Note: the PDK is modified. The flow below ran on IHP SG13G2 with a modified .lib file, in which the cells' delays, pin capacitances and power were randomly rescaled. The results are therefore not those of the original IHP SG13G2. The other PDK files (.lef, .gds, wire RC) are unchanged.

--- src/rtl/mem_port_arbiter.sv ---
// Shares the single-ported data RAM between the pipeline memory stage (cpu) and the debug/boot loader (dbg).
// cpu has fixed priority; a starvation counter forces one dbg access through, and halt gives dbg exclusive use.
module mem_port_arbiter #(
  parameter int ADDR_W     = 16,
  parameter int DATA_W     = 16,
  parameter int STARVE_MAX = 4
) (
  input  logic              clk,
  input  logic              rst,
  input  logic              halted,
  input  logic              cpu_req,
  input  logic              cpu_we,
  input  logic [ADDR_W-1:0] cpu_addr,
  input  logic [DATA_W-1:0] cpu_wdata,
  output logic              cpu_stall,
  output logic              cpu_rvalid,
  output logic [DATA_W-1:0] cpu_rdata,
  input  logic              dbg_req,
  input  logic              dbg_we,
  input  logic [ADDR_W-1:0] dbg_addr,
  input  logic [DATA_W-1:0] dbg_wdata,
  output logic              dbg_gnt,
  output logic              dbg_rvalid,
  output logic [DATA_W-1:0] dbg_rdata,
  output logic [ADDR_W-1:0] mem_addr,
  output logic [DATA_W-1:0] mem_wdata,
  output logic              mem_we,
  output logic              mem_re,
  input  logic [DATA_W-1:0] mem_rdata
);

  localparam int CNT_W = $clog2(STARVE_MAX + 1);
  localparam logic [CNT_W-1:0] CNT_MAX  = CNT_W'(STARVE_MAX);
  localparam logic [CNT_W-1:0] CNT_LAST = CNT_W'(STARVE_MAX - 1);

  typedef enum logic [1:0] {ST_RUN, ST_FORCE, ST_HALT} state_t;
  typedef enum logic [1:0] {OWN_NONE, OWN_CPU, OWN_DBG} owner_t;

  state_t            state;
  owner_t            rd_owner;
  logic [CNT_W-1:0]  starve_cnt;
  logic              cpu_won;
  logic              dbg_won;
  logic              dbg_lost;
  logic [DATA_W-1:0] cpu_rdata_q;
  logic [DATA_W-1:0] dbg_rdata_q;

  // Grant follows the registered state only, so a late halted never cancels an access already won.
  always_comb begin
    cpu_won = 1'b0;
    dbg_won = 1'b0;
    if (!rst) begin
      unique case (state)
        ST_RUN: begin
          cpu_won = cpu_req;
          dbg_won = dbg_req & ~cpu_req;
        end
        ST_FORCE: begin
          dbg_won = dbg_req;
          cpu_won = cpu_req & ~dbg_req;
        end
        ST_HALT: begin
          dbg_won = dbg_req;
        end
        default: begin
          cpu_won = 1'b0;
          dbg_won = 1'b0;
        end
      endcase
    end
  end

  always_comb begin
    mem_addr  = cpu_addr;
    mem_wdata = cpu_wdata;
    mem_we    = 1'b0;
    mem_re    = 1'b0;
    if (cpu_won) begin
      mem_we = cpu_we;
      mem_re = ~cpu_we;
    end else if (dbg_won) begin
      mem_addr  = dbg_addr;
      mem_wdata = dbg_wdata;
      mem_we    = dbg_we;
      mem_re    = ~dbg_we;
    end
  end

  assign cpu_stall = cpu_req & ~cpu_won;
  assign dbg_gnt   = dbg_won;
  assign dbg_lost  = dbg_req & ~dbg_won;

  always_ff @(posedge clk or posedge rst) begin
    if (rst) begin
      state      <= ST_RUN;
      starve_cnt <= '0;
    end else begin
      if (!dbg_req || dbg_won) begin
        starve_cnt <= '0;
      end else if (state == ST_RUN && starve_cnt != CNT_MAX) begin
        starve_cnt <= starve_cnt + CNT_W'(1);
      end

      if (halted) begin
        state <= ST_HALT;
      end else begin
        unique case (state)
          ST_HALT: begin
            state      <= ST_RUN;
            starve_cnt <= '0;
          end
          ST_RUN: begin
            if (dbg_lost && starve_cnt == CNT_LAST) state <= ST_FORCE;
          end
          ST_FORCE: begin
            if (dbg_won || !dbg_req) begin
              state      <= ST_RUN;
              starve_cnt <= '0;
            end
          end
          default: state <= ST_RUN;
        endcase
      end
    end
  end

  // RAM data arrives the cycle after mem_re; pass it straight through then keep a copy so rdata holds.
  always_ff @(posedge clk or posedge rst) begin
    if (rst) begin
      rd_owner    <= OWN_NONE;
      cpu_rdata_q <= '0;
      dbg_rdata_q <= '0;
    end else begin
      if (mem_re) rd_owner <= cpu_won ? OWN_CPU : OWN_DBG;
      else        rd_owner <= OWN_NONE;
      if (rd_owner == OWN_CPU) cpu_rdata_q <= mem_rdata;
      if (rd_owner == OWN_DBG) dbg_rdata_q <= mem_rdata;
    end
  end

  assign cpu_rvalid = (rd_owner == OWN_CPU);
  assign dbg_rvalid = (rd_owner == OWN_DBG);
  assign cpu_rdata  = cpu_rvalid ? mem_rdata : cpu_rdata_q;
  assign dbg_rdata  = dbg_rvalid ? mem_rdata : dbg_rdata_q;

endmodule

--- config.mk ---
export PLATFORM = ihp-sg13g2
export DESIGN_NAME = mem_port_arbiter
export DESIGN_NICKNAME = d
export VERILOG_FILES = /design/src/rtl/mem_port_arbiter.sv
export SDC_FILE = /design/constraint.sdc
export NUM_CORES = 1
export LEC_CHECK = 0
export ABC_CLOCK_PERIOD_IN_PS = 7000
export BUFFER_PORTS_ARGS = -buffer_cell sg13g2_buf_1
export CAP_MARGIN = 25
export CORE_UTILIZATION = 30
export CTS_CLUSTER_DIAMETER = 120
export DETAILED_ROUTE_END_ITERATION = 12
export GPL_ROUTABILITY_DRIVEN = 0
export LIB_FILES = /design/modified/sg13g2_stdcell_typ_1p20V_25C.lib
export MAX_ROUTING_LAYER = Metal4
export REMOVE_ABC_BUFFERS = 1
export SETUP_SLACK_MARGIN = 0.4
export SLEW_MARGIN = 15
export SYNTH_ARGS = -nofsm -noshare
export SYNTH_HDL_FRONTEND = slang
export SYNTH_SLANG_ARGS = --single-unit
--- constraint.sdc ---
create_clock -name clk -period 7 [get_ports clk]
set_clock_uncertainty 0.1 [all_clocks]
set_input_delay 1.4 -clock clk [delete_from_list [all_inputs] [get_ports clk]]
set_output_delay 1.4 -clock clk [all_outputs]
set_load 0.1 [all_outputs]
--- ihp-sg13g2_excerpts/config.mk ---
# Some lines of ihp-sg13g2/config.mk
# A value set with ?= is a default, which the design's own settings replace.
export DONT_USE_CELLS += \
sg13g2_lgcp_1 \
sg13g2_sighold \
sg13g2_slgcp_1 \
sg13g2_dfrbp_2
export IO_PLACER_V ?= Metal2
export IO_PLACER_H ?= Metal3
export MIN_ROUTING_LAYER    ?= Metal2
export MAX_ROUTING_LAYER    ?= Metal5
--- ihp-sg13g2_excerpts/tech.lef ---
# Some lines of ihp-sg13g2/lef/sg13g2_tech.lef
LAYER Metal2
  TYPE ROUTING ;
  DIRECTION VERTICAL ;
  PITCH 0.48 ;
  WIDTH 0.20 ;
END Metal2
LAYER Metal3
  TYPE ROUTING ;
  DIRECTION HORIZONTAL ;
  PITCH 0.42 ;
  WIDTH 0.20 ;
END Metal3
LAYER Metal4
  TYPE ROUTING ;
  DIRECTION VERTICAL ;
  PITCH 0.48 ;
  WIDTH 0.20 ;
END Metal4
LAYER Metal5
  TYPE ROUTING ;
  DIRECTION HORIZONTAL ;
  PITCH 0.42 ;
  WIDTH 0.20 ;
END Metal5
# Some lines of ihp-sg13g2/lef/sg13g2_stdcell.lef
SITE CoreSite
  CLASS CORE ;
  SIZE 0.48 BY 3.78 ;
END CoreSite
--- ihp-sg13g2_excerpts/setRC.tcl ---
# Some lines of ihp-sg13g2/setRC.tcl
# Resistance in kohm and capacitance in pF, per um of wire. Final timing uses extracted values instead.
set_layer_rc -layer Metal2 -resistance 2.53519E-03 -capacitance 1.69121E-04
set_layer_rc -layer Metal3 -resistance 1.54329E-03 -capacitance 1.82832E-04
set_layer_rc -layer Metal4 -resistance 6.31424E-04 -capacitance 1.66454E-04
set_layer_rc -layer Metal5 -resistance 6.84051E-04 -capacitance 8.57431E-05
set_wire_rc -signal -resistance 2.07259E-03 -capacitance 1.73072E-04
set_wire_rc -clock -resistance 2.48603E-03 -capacitance 1.44812E-04
--- ihp-sg13g2_excerpts/modified/cells.lib ---
/* modified .lib (not the original values) */
/* An excerpt, not the whole library; the values are the modified ones that the flow read. Cells:
   for some kinds of gate, the type with the most instances after synthesis of run 1. It also covers
   part of the worst setup path after layout of run 1. Delay tables are given for some arcs of that
   path, cut to the rows and columns near its slews and loads. Of an arc's conditions, only those
   that set its delay on the path are kept. The other tables are samples, cut to their first index
   points. Everything else is left out. */
/* /design/modified/sg13g2_stdcell_typ_1p20V_25C.lib (modified) */
library (sg13g2_stdcell_typ_1p20V_25C) {
  delay_model : table_lookup;
  capacitive_load_unit (1,pf);
  leakage_power_unit : "1pW";
  time_unit : "1ns";
  voltage_unit : "1V";
  nom_voltage : 1.2;
  power_lut_template (POWER_7x7ds1) {
    variable_1 : input_transition_time;
    variable_2 : total_output_net_capacitance;
  }
  lu_table_template (TIMING_DELAY_7x7ds1) {
    variable_1 : input_net_transition;
    variable_2 : total_output_net_capacitance;
  }
  power_lut_template (passive_POWER_7x1ds1) {
    variable_1 : input_transition_time;
  }
  cell (sg13g2_a21oi_1) {
    area : 9.072;
    cell_leakage_power : 130.504;
    pin (Y) {
      direction : "output";
      function : "!((A1*A2)+B1)";
      timing () {
        related_pin : "A1";
        timing_sense : negative_unate;
        timing_type : combinational;
        cell_rise (TIMING_DELAY_7x7ds1) {
          index_1 ("0.0186, 0.0966");
          index_2 ("0.001, 0.0234, 0.039");
          values ( \
            "0.0698962, 0.266267, 0.400417", \
            "0.108245, 0.314631, 0.449412" \
          );
        }
      }
    }
    pin (A1) {
      direction : "input";
      capacitance : 0.00301392;
    }
    pin (A2) {
      direction : "input";
      capacitance : 0.00304949;
    }
    pin (B1) {
      direction : "input";
      capacitance : 0.00287829;
    }
  }
  cell (sg13g2_and2_1) {
    area : 9.072;
    cell_leakage_power : 158.251;
    pin (X) {
      direction : "output";
      function : "(A*B)";
      timing () {
        related_pin : "A";
        timing_sense : positive_unate;
        timing_type : combinational;
        cell_rise (TIMING_DELAY_7x7ds1) {
          index_1 ("0.0186, 0.0966, 0.174");
          index_2 ("0.001, 0.0234, 0.039");
          values ( \
            "0.131932, 0.268813, 0.355782", \
            "0.19599, 0.334808, 0.421625", \
            "0.238026, 0.378488, 0.465756" \
          );
        }
      }
      internal_power () {
        related_pin : "B";
        rise_power (POWER_7x7ds1) {
          index_1 ("0.0186, 0.0966, 0.174");
          index_2 ("0.001, 0.0234");
          values ( \
            "0.0089793, 0.00944177", \
            "0.00869601, 0.00911", \
            "0.0086444, 0.0089895" \
          );
        }
      }
    }
    pin (A) {
      direction : "input";
      capacitance : 0.00292394;
    }
    pin (B) {
      direction : "input";
      capacitance : 0.00291654;
    }
  }
  cell (sg13g2_buf_1) {
    area : 7.2576;
    pin (X) {
      direction : "output";
      function : "A";
      timing () {
        related_pin : "A";
        timing_sense : positive_unate;
        timing_type : combinational;
        cell_rise (TIMING_DELAY_7x7ds1) {
          index_1 ("0.0186, 0.0966, 0.174, 0.3294");
          index_2 ("0.0234, 0.039, 0.0648, 0.108");
          values ( \
            "0.185657, 0.255815, 0.371619, 0.56506", \
            "0.240257, 0.310529, 0.426151, 0.619889", \
            "0.274954, 0.345092, 0.460909, 0.654388", \
            "0.326353, 0.396359, 0.511653, 0.704905" \
          );
        }
        cell_fall (TIMING_DELAY_7x7ds1) {
          index_1 ("0.0186, 0.0966");
          index_2 ("0.001, 0.0234");
          values ( \
            "0.0848443, 0.173705", \
            "0.137625, 0.228839" \
          );
        }
      }
    }
    pin (A) {
      direction : "input";
      capacitance : 0.0026708;
    }
  }
  cell (sg13g2_buf_2) {
    area : 9.072;
    cell_leakage_power : 168.837;
    pin (X) {
      direction : "output";
      function : "A";
    }
    pin (A) {
      direction : "input";
      capacitance : 0.00309073;
    }
  }
  cell (sg13g2_dfrbpq_1) {
    area : 48.9888;
    cell_leakage_power : 566.673;
    pin (Q) {
      direction : "output";
      function : "IQ";
      timing () {
        related_pin : "CLK";
        timing_sense : non_unate;
        timing_type : rising_edge;
        cell_rise (TIMING_DELAY_7x7ds1) {
          index_1 ("0.0186, 0.0966, 0.174");
          index_2 ("0.001, 0.0234, 0.039");
          values ( \
            "0.311061, 0.440896, 0.527095", \
            "0.385827, 0.516807, 0.603237", \
            "0.436908, 0.567647, 0.654055" \
          );
        }
      }
    }
    pin (CLK) {
      direction : "input";
      capacitance : 0.00279738;
      internal_power () {
        rise_power (passive_POWER_7x1ds1) {
          index_1 ("0.0186, 0.0966, 0.174");
          values ( \
            "0.0219831, 0.0212144, 0.0212669" \
          );
        }
      }
    }
    pin (D) {
      direction : "input";
      capacitance : 0.00143382;
    }
    pin (RESET_B) {
      direction : "input";
      capacitance : 0.00513753;
    }
    ff (IQ,IQN) {
      clear : "RESET_B'";
      clocked_on : "CLK";
      next_state : "D";
    }
  }
  cell (sg13g2_inv_1) {
    area : 5.4432;
    cell_leakage_power : 63.6332;
    pin (Y) {
      direction : "output";
      function : "!(A)";
      timing () {
        related_pin : "A";
        timing_sense : negative_unate;
        timing_type : combinational;
        cell_rise (TIMING_DELAY_7x7ds1) {
          index_1 ("0.0186, 0.0966");
          index_2 ("0.001, 0.0234, 0.039");
          values ( \
            "0.0273511, 0.112913, 0.170422", \
            "0.0529784, 0.169414, 0.229215" \
          );
        }
      }
    }
    pin (A) {
      direction : "input";
      capacitance : 0.00260938;
    }
  }
  cell (sg13g2_inv_4) {
    area : 10.8864;
    pin (Y) {
      direction : "output";
      function : "!(A)";
      timing () {
        related_pin : "A";
        timing_sense : negative_unate;
        timing_type : combinational;
        cell_rise (TIMING_DELAY_7x7ds1) {
          index_1 ("0.3294, 0.6408");
          index_2 ("0.001, 0.0936");
          values ( \
            "0.0611195, 0.282217", \
            "0.0728285, 0.381928" \
          );
        }
      }
    }
    pin (A) {
      direction : "input";
      capacitance : 0.0102112;
    }
  }
  cell (sg13g2_mux2_1) {
    area : 18.144;
    cell_leakage_power : 150.267;
    pin (X) {
      direction : "output";
      function : "(!S*A0)+(S*A1)";
      internal_power () {
        related_pin : "S";
        rise_power (POWER_7x7ds1) {
          index_1 ("0.0186, 0.0966");
          index_2 ("0.001, 0.0234");
          values ( \
            "0.00989368, 0.0103085", \
            "0.00979412, 0.0101879" \
          );
        }
      }
    }
    pin (A0) {
      direction : "input";
      capacitance : 0.00264152;
    }
    pin (A1) {
      direction : "input";
      capacitance : 0.00274038;
    }
    pin (S) {
      direction : "input";
      capacitance : 0.00479779;
    }
  }
  cell (sg13g2_mux2_2) {
    area : 19.9584;
    pin (X) {
      direction : "output";
      function : "(!S*A0)+(S*A1)";
      timing () {
        related_pin : "S";
        timing_sense : positive_unate;
        timing_type : combinational;
        when : "(!A0 * A1)";
        cell_rise (TIMING_DELAY_7x7ds1) {
          index_1 ("0.3294, 0.6408, 1.263");
          index_2 ("0.001, 0.0468");
          values ( \
            "0.293662, 0.421157", \
            "0.381637, 0.519244", \
            "0.499083, 0.657943" \
          );
        }
      }
    }
    pin (A0) {
      direction : "input";
      capacitance : 0.00263348;
    }
    pin (A1) {
      direction : "input";
      capacitance : 0.00273151;
    }
    pin (S) {
      direction : "input";
      capacitance : 0.00479007;
    }
  }
  cell (sg13g2_nand2b_1) {
    area : 9.072;
    cell_leakage_power : 87.4602;
    pin (Y) {
      direction : "output";
      function : "!(!A_N*B)";
    }
    pin (A_N) {
      direction : "input";
      capacitance : 0.00242155;
    }
    pin (B) {
      direction : "input";
      capacitance : 0.0032674;
    }
  }
  cell (sg13g2_nand4_1) {
    area : 10.8864;
    pin (Y) {
      direction : "output";
      function : "!(A*B*C*D)";
      timing () {
        related_pin : "B";
        timing_sense : negative_unate;
        timing_type : combinational;
        cell_fall (TIMING_DELAY_7x7ds1) {
          index_1 ("0.174, 0.3294, 0.6408");
          index_2 ("0.001, 0.0234, 0.039");
          values ( \
            "0.182547, 0.49232, 0.687984", \
            "0.224625, 0.579588, 0.783419", \
            "0.283849, 0.724416, 0.952244" \
          );
        }
      }
    }
    pin (A) {
      direction : "input";
      capacitance : 0.00310071;
    }
    pin (B) {
      direction : "input";
      capacitance : 0.00325117;
    }
    pin (C) {
      direction : "input";
      capacitance : 0.0032714;
    }
    pin (D) {
      direction : "input";
      capacitance : 0.00323929;
    }
  }
  cell (sg13g2_nor4_1) {
    area : 10.8864;
    cell_leakage_power : 62.8499;
    pin (Y) {
      direction : "output";
      function : "!(A+B+C+D)";
      timing () {
        related_pin : "A";
        timing_sense : negative_unate;
        timing_type : combinational;
        cell_rise (TIMING_DELAY_7x7ds1) {
          index_1 ("0.0186, 0.0966");
          index_2 ("0.001, 0.0234, 0.039");
          values ( \
            "0.128616, 0.424688, 0.628227", \
            "0.156689, 0.453627, 0.657681" \
          );
        }
      }
    }
    pin (A) {
      direction : "input";
      capacitance : 0.00268807;
    }
    pin (B) {
      direction : "input";
      capacitance : 0.0027027;
    }
    pin (C) {
      direction : "input";
      capacitance : 0.0026751;
    }
    pin (D) {
      direction : "input";
      capacitance : 0.00254933;
    }
  }
  cell (sg13g2_o21ai_1) {
    area : 9.072;
    cell_leakage_power : 116.509;
    pin (Y) {
      direction : "output";
      function : "!((A1+A2)*B1)";
      timing () {
        related_pin : "A1";
        timing_sense : negative_unate;
        timing_type : combinational;
        cell_rise (TIMING_DELAY_7x7ds1) {
          index_1 ("0.0186, 0.0966, 0.174");
          index_2 ("0.001, 0.0234");
          values ( \
            "0.128336, 0.429364", \
            "0.183069, 0.491581", \
            "0.218657, 0.544829" \
          );
        }
      }
    }
    pin (A1) {
      direction : "input";
      capacitance : 0.00340527;
    }
    pin (A2) {
      direction : "input";
      capacitance : 0.00337401;
    }
    pin (B1) {
      direction : "input";
      capacitance : 0.00324173;
    }
  }
  cell (sg13g2_xnor2_1) {
    area : 14.5152;
    cell_leakage_power : 177.238;
    pin (Y) {
      direction : "output";
      function : "!(A^B)";
      timing () {
        related_pin : "A";
        timing_sense : non_unate;
        timing_type : combinational;
        cell_rise (TIMING_DELAY_7x7ds1) {
          index_1 ("0.0186, 0.0966");
          index_2 ("0.001, 0.0234");
          values ( \
            "0.0815942, 0.279622", \
            "0.122907, 0.327875" \
          );
        }
      }
    }
    pin (A) {
      direction : "input";
      capacitance : 0.00713967;
    }
    pin (B) {
      direction : "input";
      capacitance : 0.00646215;
    }
  }
}
Results with the modified .lib:
### The excerpt's cells in the synthesized netlist of run 1

Instances and area
* mux2_1: count 59, total area 1070.5 µm²
* dfrbpq_1: count 39, total area 1910.6 µm²
* inv_1: count 7, total area 38.1 µm²
* mux2_2: count 6, total area 119.8 µm²
* and2_1: count 5, total area 45.4 µm²
* buf_2: count 4, total area 36.3 µm²
* nand2b_1: count 4, total area 36.3 µm²
* xnor2_1: count 2, total area 29.0 µm²
* nor4_1: count 2, total area 21.8 µm²
* a21oi_1: count 2, total area 18.1 µm²
* o21ai_1: count 2, total area 18.1 µm²
* inv_4: count 1, total area 10.9 µm²
* nand4_1: count 1, total area 10.9 µm²
* buf_1: count 1, total area 7.3 µm²
* other types (10): count 15, total area 183.2 µm²
* all cells: count 150, total area 3556.2 µm²

### Worst setup path after layout of run 1, arc by arc

Extracted parasitics: loads include the wires, and delays are computed at the effective capacitance, not at the whole load.

* kind: input to output
* arrival at the input port: 1.4000 ns

Arcs
* buf_1: timing arc A to X, transitions fall to fall, input wire delay 0.0000 ns, input slew 0.0001 ns, output load 0.0164 pF, cell delay 0.1327 ns
* inv_1: timing arc A to Y, transitions fall to rise, input wire delay 0.0002 ns, input slew 0.0941 ns, output load 0.0390 pF, cell delay 0.2268 ns
* nand4_1: timing arc B to Y, transitions rise to fall, input wire delay 0.0002 ns, input slew 0.2193 ns, output load 0.0184 pF, cell delay 0.4450 ns
* inv_4: timing arc A to Y, transitions fall to rise, input wire delay 0.0002 ns, input slew 0.3894 ns, output load 0.0359 pF, cell delay 0.1528 ns
* buf_1: timing arc A to X, transitions rise to rise, input wire delay 0.0004 ns, input slew 0.1336 ns, output load 0.0445 pF, cell delay 0.3515 ns
* buf_1: timing arc A to X, transitions rise to rise, input wire delay 0.0004 ns, input slew 0.3002 ns, output load 0.0515 pF, cell delay 0.4420 ns
* mux2_2: timing arc S to X, transitions rise to rise, input wire delay 0.0008 ns, input slew 0.3457 ns, output load 0.0031 pF, cell delay 0.3041 ns
* buf_1: timing arc A to X, transitions rise to rise, input wire delay 0.0000 ns, input slew 0.0518 ns, output load 0.1059 pF, cell delay 0.5776 ns

* data arrival time: 4.0370 ns
* required time: 5.5000 ns
* slack: 1.4630 ns

Results with the modified .lib:
==> results of run 1 <==
worst paths after layout:
check / slack, ns / startpoint / end
min in group asynchronous: 1.57 / rst / cpu_rdata_q[5]
setup reg to reg: 5.15 / rd_owner[0] / dbg_rdata_q[3]
hold reg to reg: 0.53 / cpu_rdata_q[15] / cpu_rdata_q[15]
hold / removal: 0.53 / cpu_rdata_q[15] / cpu_rdata_q[15]
max in group asynchronous: 4.21 / rst / dbg_rdata_q[0]
setup / recovery: 1.46 / rst / mem_wdata[6]
where the power goes:
part / internal, uW / total (uW) / switching (uW)
Sequential: 696 / 703 / 6.68
Clock: 56.4 / 106 / 49.3
Combinational: 64.3 / 305 / 241
Total: 817 / 1110 / 297
layer usage:
layer	GRT usage [%]	routed length [um]
Metal5	-	0
Metal4	0	0
Metal3	11.8	5210
Metal2	12.0	4010
cell type report:
cell class / count / area [um^2] / area share, %
Inverter: 8 / 49.0 / 1.02
Clock buffer: 10 / 140 / 2.90
Sequential cell: 39 / 1910 / 39.6
Multi-Input combinational cell: 95 / 1480 / 30.8
Timing Repair Buffer: 169 / 1240 / 25.7
placed cells by master (no fill, tap or decap), types with 2 or more instances in the layout:
cell type	count
buf_1	163
mux2_1	59
dfrbpq_1	39
buf_4	9
inv_1	7
buf_2	7
mux2_2	6
and2_1	5
nand2b_1	4
nand2_1	3
a21oi_1	2
o21ai_1	2
xnor2_1	2
nor2_1	2
nor4_1	2
worst max-delay path: cells and delay by family:
family	cells	cell delay, ns
muxes	1	0.30
and+or+nand+nor	1	0.44
buffers and inverters	6	1.88
registers in the layout, summed over array words and instances, names as in the netlist:
name / count
dbg_rdata_q: 16
state: 2
cpu_rdata_q: 16
starve_cnt: 3
rd_owner: 2
stage by stage:
stage	hold slack [ns]	power, uW	worst slack [ns]	instance area [um^2]	utilization [%]
after detailed placement	0.491	1020	1.47	4680	40.8
final	0.526	1110	1.46	4820	42.0
after global placement	0.489	1020	1.58	4680	40.8
after floorplan	0.560	968	0.731	3440	-
after CTS	0.535	1120	1.47	4820	42.0
after global routing	0.553	1140	1.23	4820	42.0
cell families (layout without fill, tap and decap cells):
kind of cell	count (synthesis)	in the layout	share of synthesized area, %
DFF	39	39	53.7
muxes	65	65	33.5
buffers and inverters	16	187	4.59
AOI/OAI and AO/OA	6	6	1.68
xor gates and xnor gates	2	2	0.816
and+or+nand+nor	22	22	5.71
==> metrics.txt, run 1 <==
GRT overflow=0; synth unique cells=24; Clock Tree Buf Depth=2; initial drt markers=48; Hold/Removal Path Class=flop to flop; initial antenna violation count=0; max-fanout violation count=0; post-CTS resize count=0; most frequent cell after synthesis=mux2_1; Syn Inst Count=150; Starting Density=31.0%; critical path class=primary input to output pin; Tap Cells=0; final setup vio count=0; Main synth FF type=dfrbpq_1; slew of the pin with the lowest slew margin=0.709 ns; DRC Markers=0; CP Data Arrival Time=4.04 ns; final WL=about 9.2 mm; placed cell count=311; Startpoint Class=primary input; cts hold-fix bufs=0; site row count=28; Crit-path slowest cell=buf_1; crit-path max FO=8; core area=~11,000 um^2; n_diodes=0; die width=144 um; setup total negative slack=0 ns; Synth top area share=about 54%; postcts setup bufs=0; pwr dens=231 nW/um^2; share of layout cells above drive strength 1=7.79%; leakage=~0.48 uW; sequential area share after synthesis=53.7%; H-tree levels=3; hold depth=1; largest area contributor in the netlist=dfrbpq_1; largest net degree at the start of global routing=9; drt via density=4.99; Pins Over Slew Limit=0; CTS clk-pin slew, worst paths=0.07 ns; Die Y-Extent=144 um; CP cell instances=buf_1 > inv_1 > nand4_1 > inv_4 > buf_1 > buf_1 > mux2_2 > buf_1; root buf cell=buf_4; Die Area=20,700 um^2; Reg2Reg Depth=3; Final Cycle Share=79.1%; final hold vios=0; main area contributors after synthesis=dfrbpq_1 (54%), mux2_1 (30%), mux2_2 (3.4%); Inserted Clock Buffers=9; num ports=around 160; CP dominant cell by count=buf_1; global-route wire length before repair=13.1 mm; Worst slew margin=71.7%; TritonCTS clock tree=built; vias in the first global route=1,881; Area growth syn-to-layout=35.5%; Yosys reg bits=39; ANT nets after route=0; drt first pass iters=4; Critical Path RT=5.50 ns; unrepaired setup endpoints after global routing=no; DR WL/cell=around 29 um; Tot GR Track Use=8.31%; Nets=409; number of port buffers=156; status=complete, no violations; Synth warnings=1; Clk Latency, worst-skew pair=0.40 ns; most frequent cells after synthesis=mux2_1 (59), dfrbpq_1 (39), inv_1 (7); MaxCap Viol Count=0; Syn Area/Cell=23.7 um^2; # fillers=713; CP max stage delay=~0.58 ns; Peak VDD IR=3030 uV; Max Clk Rate=181 MHz; Critical Path End Type=output pin; via count=1,601; clk sink count=39; Final HPWL DP=8.14 mm; post-route insts no fill=321; Post-Syn Area=3560 um^2; Tmin final=5.54 ns
Power figures use the tool's default switching activity.
==> run 2: changes to the inputs <==
--- a/config.mk
+++ b/config.mk
@@ -5,7 +5,7 @@
 export SDC_FILE = /design/constraint.sdc
 export NUM_CORES = 1
 export LEC_CHECK = 0
-export ABC_CLOCK_PERIOD_IN_PS = 7000
+export ABC_CLOCK_PERIOD_IN_PS = 5130
 export BUFFER_PORTS_ARGS = -buffer_cell sg13g2_buf_1
 export CAP_MARGIN = 25
 export CORE_UTILIZATION = 30
==> constraint.sdc (replaced) <==
create_clock -name clk -period 5.13 [get_ports clk]
set_clock_uncertainty 0.1 [all_clocks]
set_input_delay 1.026 -clock clk [delete_from_list [all_inputs] [get_ports clk]]
set_output_delay 1.026 -clock clk [all_outputs]
set_load 0.1 [all_outputs]
Results with the modified .lib:
==> run 2 against run 1 <==
- global-route usage rose by 0.66 points
- critical endpoint is now mem_addr[13]
- total power is 40% higher
- setup slack lost 0.23 ns
- clock power rose by 34%
- hold slack got worse by 0.0024 ns
- final cell count grew 0.93%
- non-clock buffer count up 3
- routed wire length is 5.2% higher
==> metrics.txt, run 2 (synthesis gave the netlist of run 1 again) <==
max-fanout violation count=0 (unchanged); Worst Path Buf+Inv=4 (-2); post-route insts no fill=324 (+0.93%); Critical Path RT=4.00 ns (-1.50 ns); crit-path max FO=8 (unchanged); DRT Metal2 WL=4.12 mm (+2.9%); Max Clk Rate=approximately 260 MHz; num ports=157 (unchanged); H-tree levels=3 (unchanged); final WL=9.69 mm (+5.2%); number of port buffers=156 (unchanged); Final Cycle Share=roughly three quarters; Reg-to-Reg End=cpu_rdata_q[11]; Startpoint Class=primary input; total power draw=1560 uW (+40%); Die Y-Extent=144 um (unchanged); combinational power share=29.3% (+1.9 points); largest net degree at the start of global routing=9 (unchanged); initial antenna violation count=0 (unchanged); clock network fraction of total power=9.1% (-0.4 points); TritonCTS clock tree=built; die width=144 um (unchanged); CP max stage delay=0.40 ns (-0.18 ns); post-CTS resize count=0 (unchanged); initial drt markers=52 (+8.3%); Metal3 WL post-DR=5.55 mm (+6.5%); CP dominant cell by count=buf_1; root buf cell=buf_4; Inserted Clock Buffers=9 (unchanged); Peak VDD IR=2890 uV (-4.6%); vias in the first global route=1,961 (+4.3%); Starting Density=31.0% (unchanged); unrepaired setup endpoints after global routing=no; global-route wire length before repair=14.2 mm (+8.1%); final hold vios=0 (unchanged); r2r setup slk=3.12 ns (-2.03 ns); CTS clk-pin slew, worst paths=0.06 ns (about the same); Reg2Reg Depth=4 (+1); DRC Markers=0 (unchanged); placed cell count=314 (+0.96%); site row count=28 (unchanged); drt first pass iters=4 (unchanged); largest registers=cpu_rdata_q: 16 flops, dbg_rdata_q: 16 flops, starve_cnt: 3 flops; commonest non-fill, non-tap cell in the layout=buf_1; Crit-path slowest cell=mux2_1; hold depth=1 (unchanged); Die Area=20,700 um^2 (unchanged); drt via density=5.08 (+1.9%); postcts setup bufs=0 (unchanged); setup total negative slack=0 ns (unchanged); MaxCap Viol Count=0 (unchanged); cts hold-fix bufs=0 (unchanged); via count=1,646 (+2.8%); Clk Latency, worst-skew pair=0.39 ns (about the same); Sequential Power Share=61.6% (-1.5 points); Internal Power=1150 uW (+41%); CP delay by family, top=buffers and inverters; Worst Hold End=cpu_rdata_q[3]; final setup vio count=0 (unchanged); most frequent cells in the layout=buf_1 (137), mux2_1 (59), dfrbpq_1 (39); core area=11,500 um^2 (unchanged); GRT overflow=0 (unchanged); Metal4 wire length=18 um (+18 um); sw frac=26.3% (-0.36 points); CP cell instances=buf_1 > nand2_2 > nand4_1 > inv_4 > buf_1 > mux2_1 > buf_8; Final HPWL DP=8.68 mm (+6.7%); DR WL/cell=29.9 um (+4.2%); Psw=409 uW (+38%); Critical Path End Type=output pin; Core Util, Final=46.8% (+4.8 points); Tap Cells=0 (unchanged); Clock Tree Buf Depth=2 (unchanged); status=complete, no violations; Tmin final=3.90 ns; ANT nets after route=0 (unchanged); Hold/Removal Path Class=flop to flop; CP Data Arrival Time=2.77 ns (-1.27 ns); Nets=412 (+0.73%); Area growth syn-to-layout=51.1%; n_diodes=0 (unchanged); R2R Path Start=rd_owner[1]; Worst slew margin=71.8% (+0.094 points); clk sink count=39 (unchanged); hold_sp=cpu_rdata_q[3]; leakage=0.462 uW (-3.7%); pwr dens=290 nW/um^2 (+25%); Tot GR Track Use=8.97% (+0.66 points); critical path class=primary input to output pin; share of layout cells above drive strength 1=16.7% (+8.9 points); slew of the pin with the lowest slew margin=0.706 ns (-0.00236 ns); Pins Over Slew Limit=0 (unchanged)
==> run 2: cell types whose count changed in the layout (fill, tap and decap cells not counted) <==
| cell | before | now |
|---|---|---|
| buf_8 | 0 | 32 |
| buf_1 | 163 | 137 |
| buf_2 | 7 | 1 |
| buf_4 | 9 | 12 |
==> run 2: power by group through the flow <==
stage,combinational [uW],sequential [uW],clock [uW]
CTS,461,960,148
global route,474,962,160
global placement,457,973,0
detailed placement,459,975,0
finish,456,960,142
floorplan,344,977,0
==> run 2: through the flow <==
stage / worst slack [ns] / cell area [um^2] / hold WS [ns]
4_1_cts: 1.21 / 5370 / 0.538
2_1_floorplan: -0.391 / 3440 / 0.560
6_report: 1.23 / 5370 / 0.523
3_3_place_gp: 1.31 / 5230 / 0.489
3_5_place_dp: 1.21 / 5230 / 0.498
5_1_grt: 1.05 / 5370 / 0.547
==> run 2: how the worst max path moves through the flow <==
stage,cells after the start,endpoint,from
final,7,mem_addr[13],cpu_req
after global routing,7,mem_addr[4],rst
after CTS,7,mem_wdata[4],cpu_req
after detailed placement,7,mem_wdata[4],cpu_req
after global placement,7,mem_addr[4],rst
after floorplan,3,mem_we,rst
==> run 2: worst reg2reg max path: stages (launching register included) <==
cell	delay (ns)
dfrbpq_1	0.39
nand2b_1	0.27
buf_1	0.33
buf_1	0.34
mux2_1	0.34
==> run 2: area by class of cell <==
cell class              instances  area (um^2)
clock buffers                  10          140
repair buffers                172         1790
multi-input cells              95         1480
fillers                       667         6110
inverters                       8         49.0
flip-flops and latches         39         1910
==> run 2: routing by layer <==
layer	vias to the layer above	share of wire [%]	GRT usage, %
Metal5	-	0	-
Metal3	6	57	12.9
Metal1	906	-	-
Metal4	0	0.19	0
Metal2	734	43	12.9
==> run 3: changes to the inputs <==
--- a/config.mk
+++ b/config.mk
@@ -5,7 +5,7 @@
 export SDC_FILE = /design/constraint.sdc
 export NUM_CORES = 1
 export LEC_CHECK = 0
-export ABC_CLOCK_PERIOD_IN_PS = 5130
+export ABC_CLOCK_PERIOD_IN_PS = 3500
 export BUFFER_PORTS_ARGS = -buffer_cell sg13g2_buf_1
 export CAP_MARGIN = 25
 export CORE_UTILIZATION = 30
==> constraint.sdc (replaced) <==
create_clock -name clk -period 3.5 [get_ports clk]
set_clock_uncertainty 0.1 [all_clocks]
set_input_delay 0.7 -clock clk [delete_from_list [all_inputs] [get_ports clk]]
set_output_delay 0.7 -clock clk [all_outputs]
set_load 0.1 [all_outputs]
Results with the modified .lib:
==> run 3 against run 2 <==
- via count up 3.1%
- hold slack got worse by 0.12 ns
- cell area increased by 5.1%
- utilization increased by 2.4 points
- sequential share of layout area fell by 1.6 points
- routed wire length grew 3.7%
- critical endpoint is now mem_addr[8]
- largest power group unchanged
==> metrics.txt, run 3 (synthesis gave the netlist of run 1 again) <==
Critical Path RT=2.70 ns (-1.30 ns); Metal3 WL post-DR=5.34 mm (-3.7%); Die Area=20,700 um^2 (unchanged); Critical Path End Type=output pin; Nets=422 (+2.4%); Inserted Clock Buffers=9 (unchanged); CP delay by family, top=buffers and inverters; CP cell instances=nor2_2 > nand2_2 > nand4_1 > inv_4 > buf_2 > mux2_1 > buf_8; CTS clk-pin slew, worst paths=0.07 ns (about the same); largest net degree at the start of global routing=9 (unchanged); via count=1,697 (+3.1%); site row count=28 (unchanged); die width=144 um (unchanged); cts hold-fix bufs=0 (unchanged); Peak VDD IR=5870 uV (+100%); Clk Latency, worst-skew pair=0.40 ns (about the same); DR WL/cell=30.1 um (+0.63%); unrepaired setup endpoints after global routing=yes; dpl ws=0.249 ns (-0.958 ns); sw frac=26.1% (-0.20 points); Tot GR Track Use=9.31% (+0.34 points); Internal Power=1720 uW (+50%); most frequent cells in the layout=buf_1 (111), mux2_1 (59), buf_8 (38); WHS=0.403 ns (-0.120 ns); CP Data Arrival Time=2.29 ns (-0.48 ns); final setup vio count=0 (unchanged); Tap Cells=0 (unchanged); max-fanout violation count=0 (unchanged); Pins Over Slew Limit=0 (unchanged); ANT nets after route=0 (unchanged); Die Y-Extent=144 um (unchanged); largest registers=cpu_rdata_q: 16 flops, dbg_rdata_q: 16 flops, starve_cnt: 3 flops; Worst slew margin=72.5% (+0.64 points); r2r setup slk=1.68 ns (-1.44 ns); Startpoint Class=flop; core area=11,500 um^2 (unchanged); final WL=10.1 mm (+3.7%); vias in the first global route=1,976 (+0.76%); num ports=157 (unchanged); root buf cell=buf_4; Psw=607 uW (+48%); final hold vios=0 (unchanged); H-tree levels=3 (unchanged); clock network fraction of total power=9.0% (about the same); # fillers=638 (-4.3%); DRT Metal2 WL=4.69 mm (+14%); setup total negative slack=0 ns (unchanged); global-route wire length before repair=14.7 mm (+3.8%); initial antenna violation count=0 (unchanged); status=complete, no violations; combinational power share=30.6% (+1.3 points); CP max stage delay=0.45 ns (+0.05 ns); Final Cycle Share=a little under 90%; Sequential Power Share=60.4% (-1.2 points); initial drt markers=91 (+75%); Hold/Removal Path Class=primary input to flop; slew of the pin with the lowest slew margin=0.690 ns (-0.0160 ns); critical path class=flop to output pin; Worst Path Buf+Inv=3 (-1); Starting Density=31.0% (unchanged); clk sink count=39 (unchanged); worst setup margin=0.414 ns (-0.815 ns); n_diodes=0 (unchanged); Clock Tree Buf Depth=2 (unchanged); DRC Markers=0 (unchanged); MaxCap Viol Count=0 (unchanged); Final HPWL DP=8.67 mm (-0.19%); Crit-path slowest cell=dfrbpq_2; GRT overflow=0 (unchanged); Metal4 wire length=17 um (-5.6%); share of layout cells above drive strength 1=27.5% (+11 points); Max Clk Rate=between 300 and 400 MHz; leakage=0.450 uW (-2.6%); crit-path max FO=8 (unchanged); Area growth syn-to-layout=58.8%; TritonCTS clock tree=built; commonest non-fill, non-tap cell in the layout=buf_1; drt first pass iters=4 (unchanged); drt via density=5.08 (about the same); pwr dens=413 nW/um^2 (+42%); Tmin final=3.09 ns; number of port buffers=156 (unchanged)
==> run 3: cell count changes in the layout (fill, tap and decap cells not counted) <==
cell / change
buf_1: -26
buf_2: +22
buf_4: +8
buf_8: +6
dfrbpq_1: -2
dfrbpq_2: +2
==> run 3: path summary, 6_finish.rpt <==
| check | from | depth (start not counted) | endpoint |
|---|---|---|---|
| setup / recovery | state[1] | 7 | mem_addr[8] |
| hold / removal | halted | 1 | state[1] |
| setup reg to reg | rd_owner[0] | 4 | dbg_rdata_q[11] |
| hold reg to reg | dbg_rdata_q[8] | 1 | dbg_rdata_q[8] |
| max in group asynchronous | rst | 6 | cpu_rdata_q[0] |
| min in group asynchronous | rst | 3 | rd_owner[0] |
==> run 3: final cells by class <==
class,instances,area (um^2),area share [%]
clock buffers,10,140,2.47
repair buffers,182,2060,36.5
inverters,8,49.0,0.868
multi-input cells,95,1480,26.3
flip-flops and latches,39,1910,33.9
==> run 3: through the flow <==
stage	std cells	utilization, %	area (um^2)	total power [uW]
after detailed placement	315	46.2	5310	2120
final	334	49.2	5650	2330
after global routing	334	49.2	5650	2380
after CTS	328	48.1	5520	2320
after global placement	315	46.2	5310	2110
after floorplan	142	-	3440	1940
==> run 3: repair_timing <==
action | CTS | global route
gates cloned | 0 | 0
pin swaps | 1 | 1
endpoints found under the setup margin | 52 | 53
setup buffers | 3 | 6
gates resized for setup | 13 | 23
==> run 3: power groups by stage <==
stage               sequential (uW)  combinational, uW  clock [uW]
floorplan                      1430                505           0
global placement               1430                686           0
detailed placement             1430                688           0
CTS                            1410                699         216
global route                   1410                738         235
finish                         1410                713         210
==> run 3: per-layer routing <==
metal   up-vias  part of all wire (%)  GRT usage, %
Metal5        -                     0             -
Metal4        0                  0.17             0
Metal3        6                    53          12.5
Metal2      765                    47          14.5
Metal1      926                     -             -
==> run 3: worst reg2reg max path, stage delays in order (launching register included) <==
cell and delay [ns]:
dfrbpq_1 0.39, nand2b_1 0.17, buf_4 0.25, buf_1 0.29, mux2_1 0.37
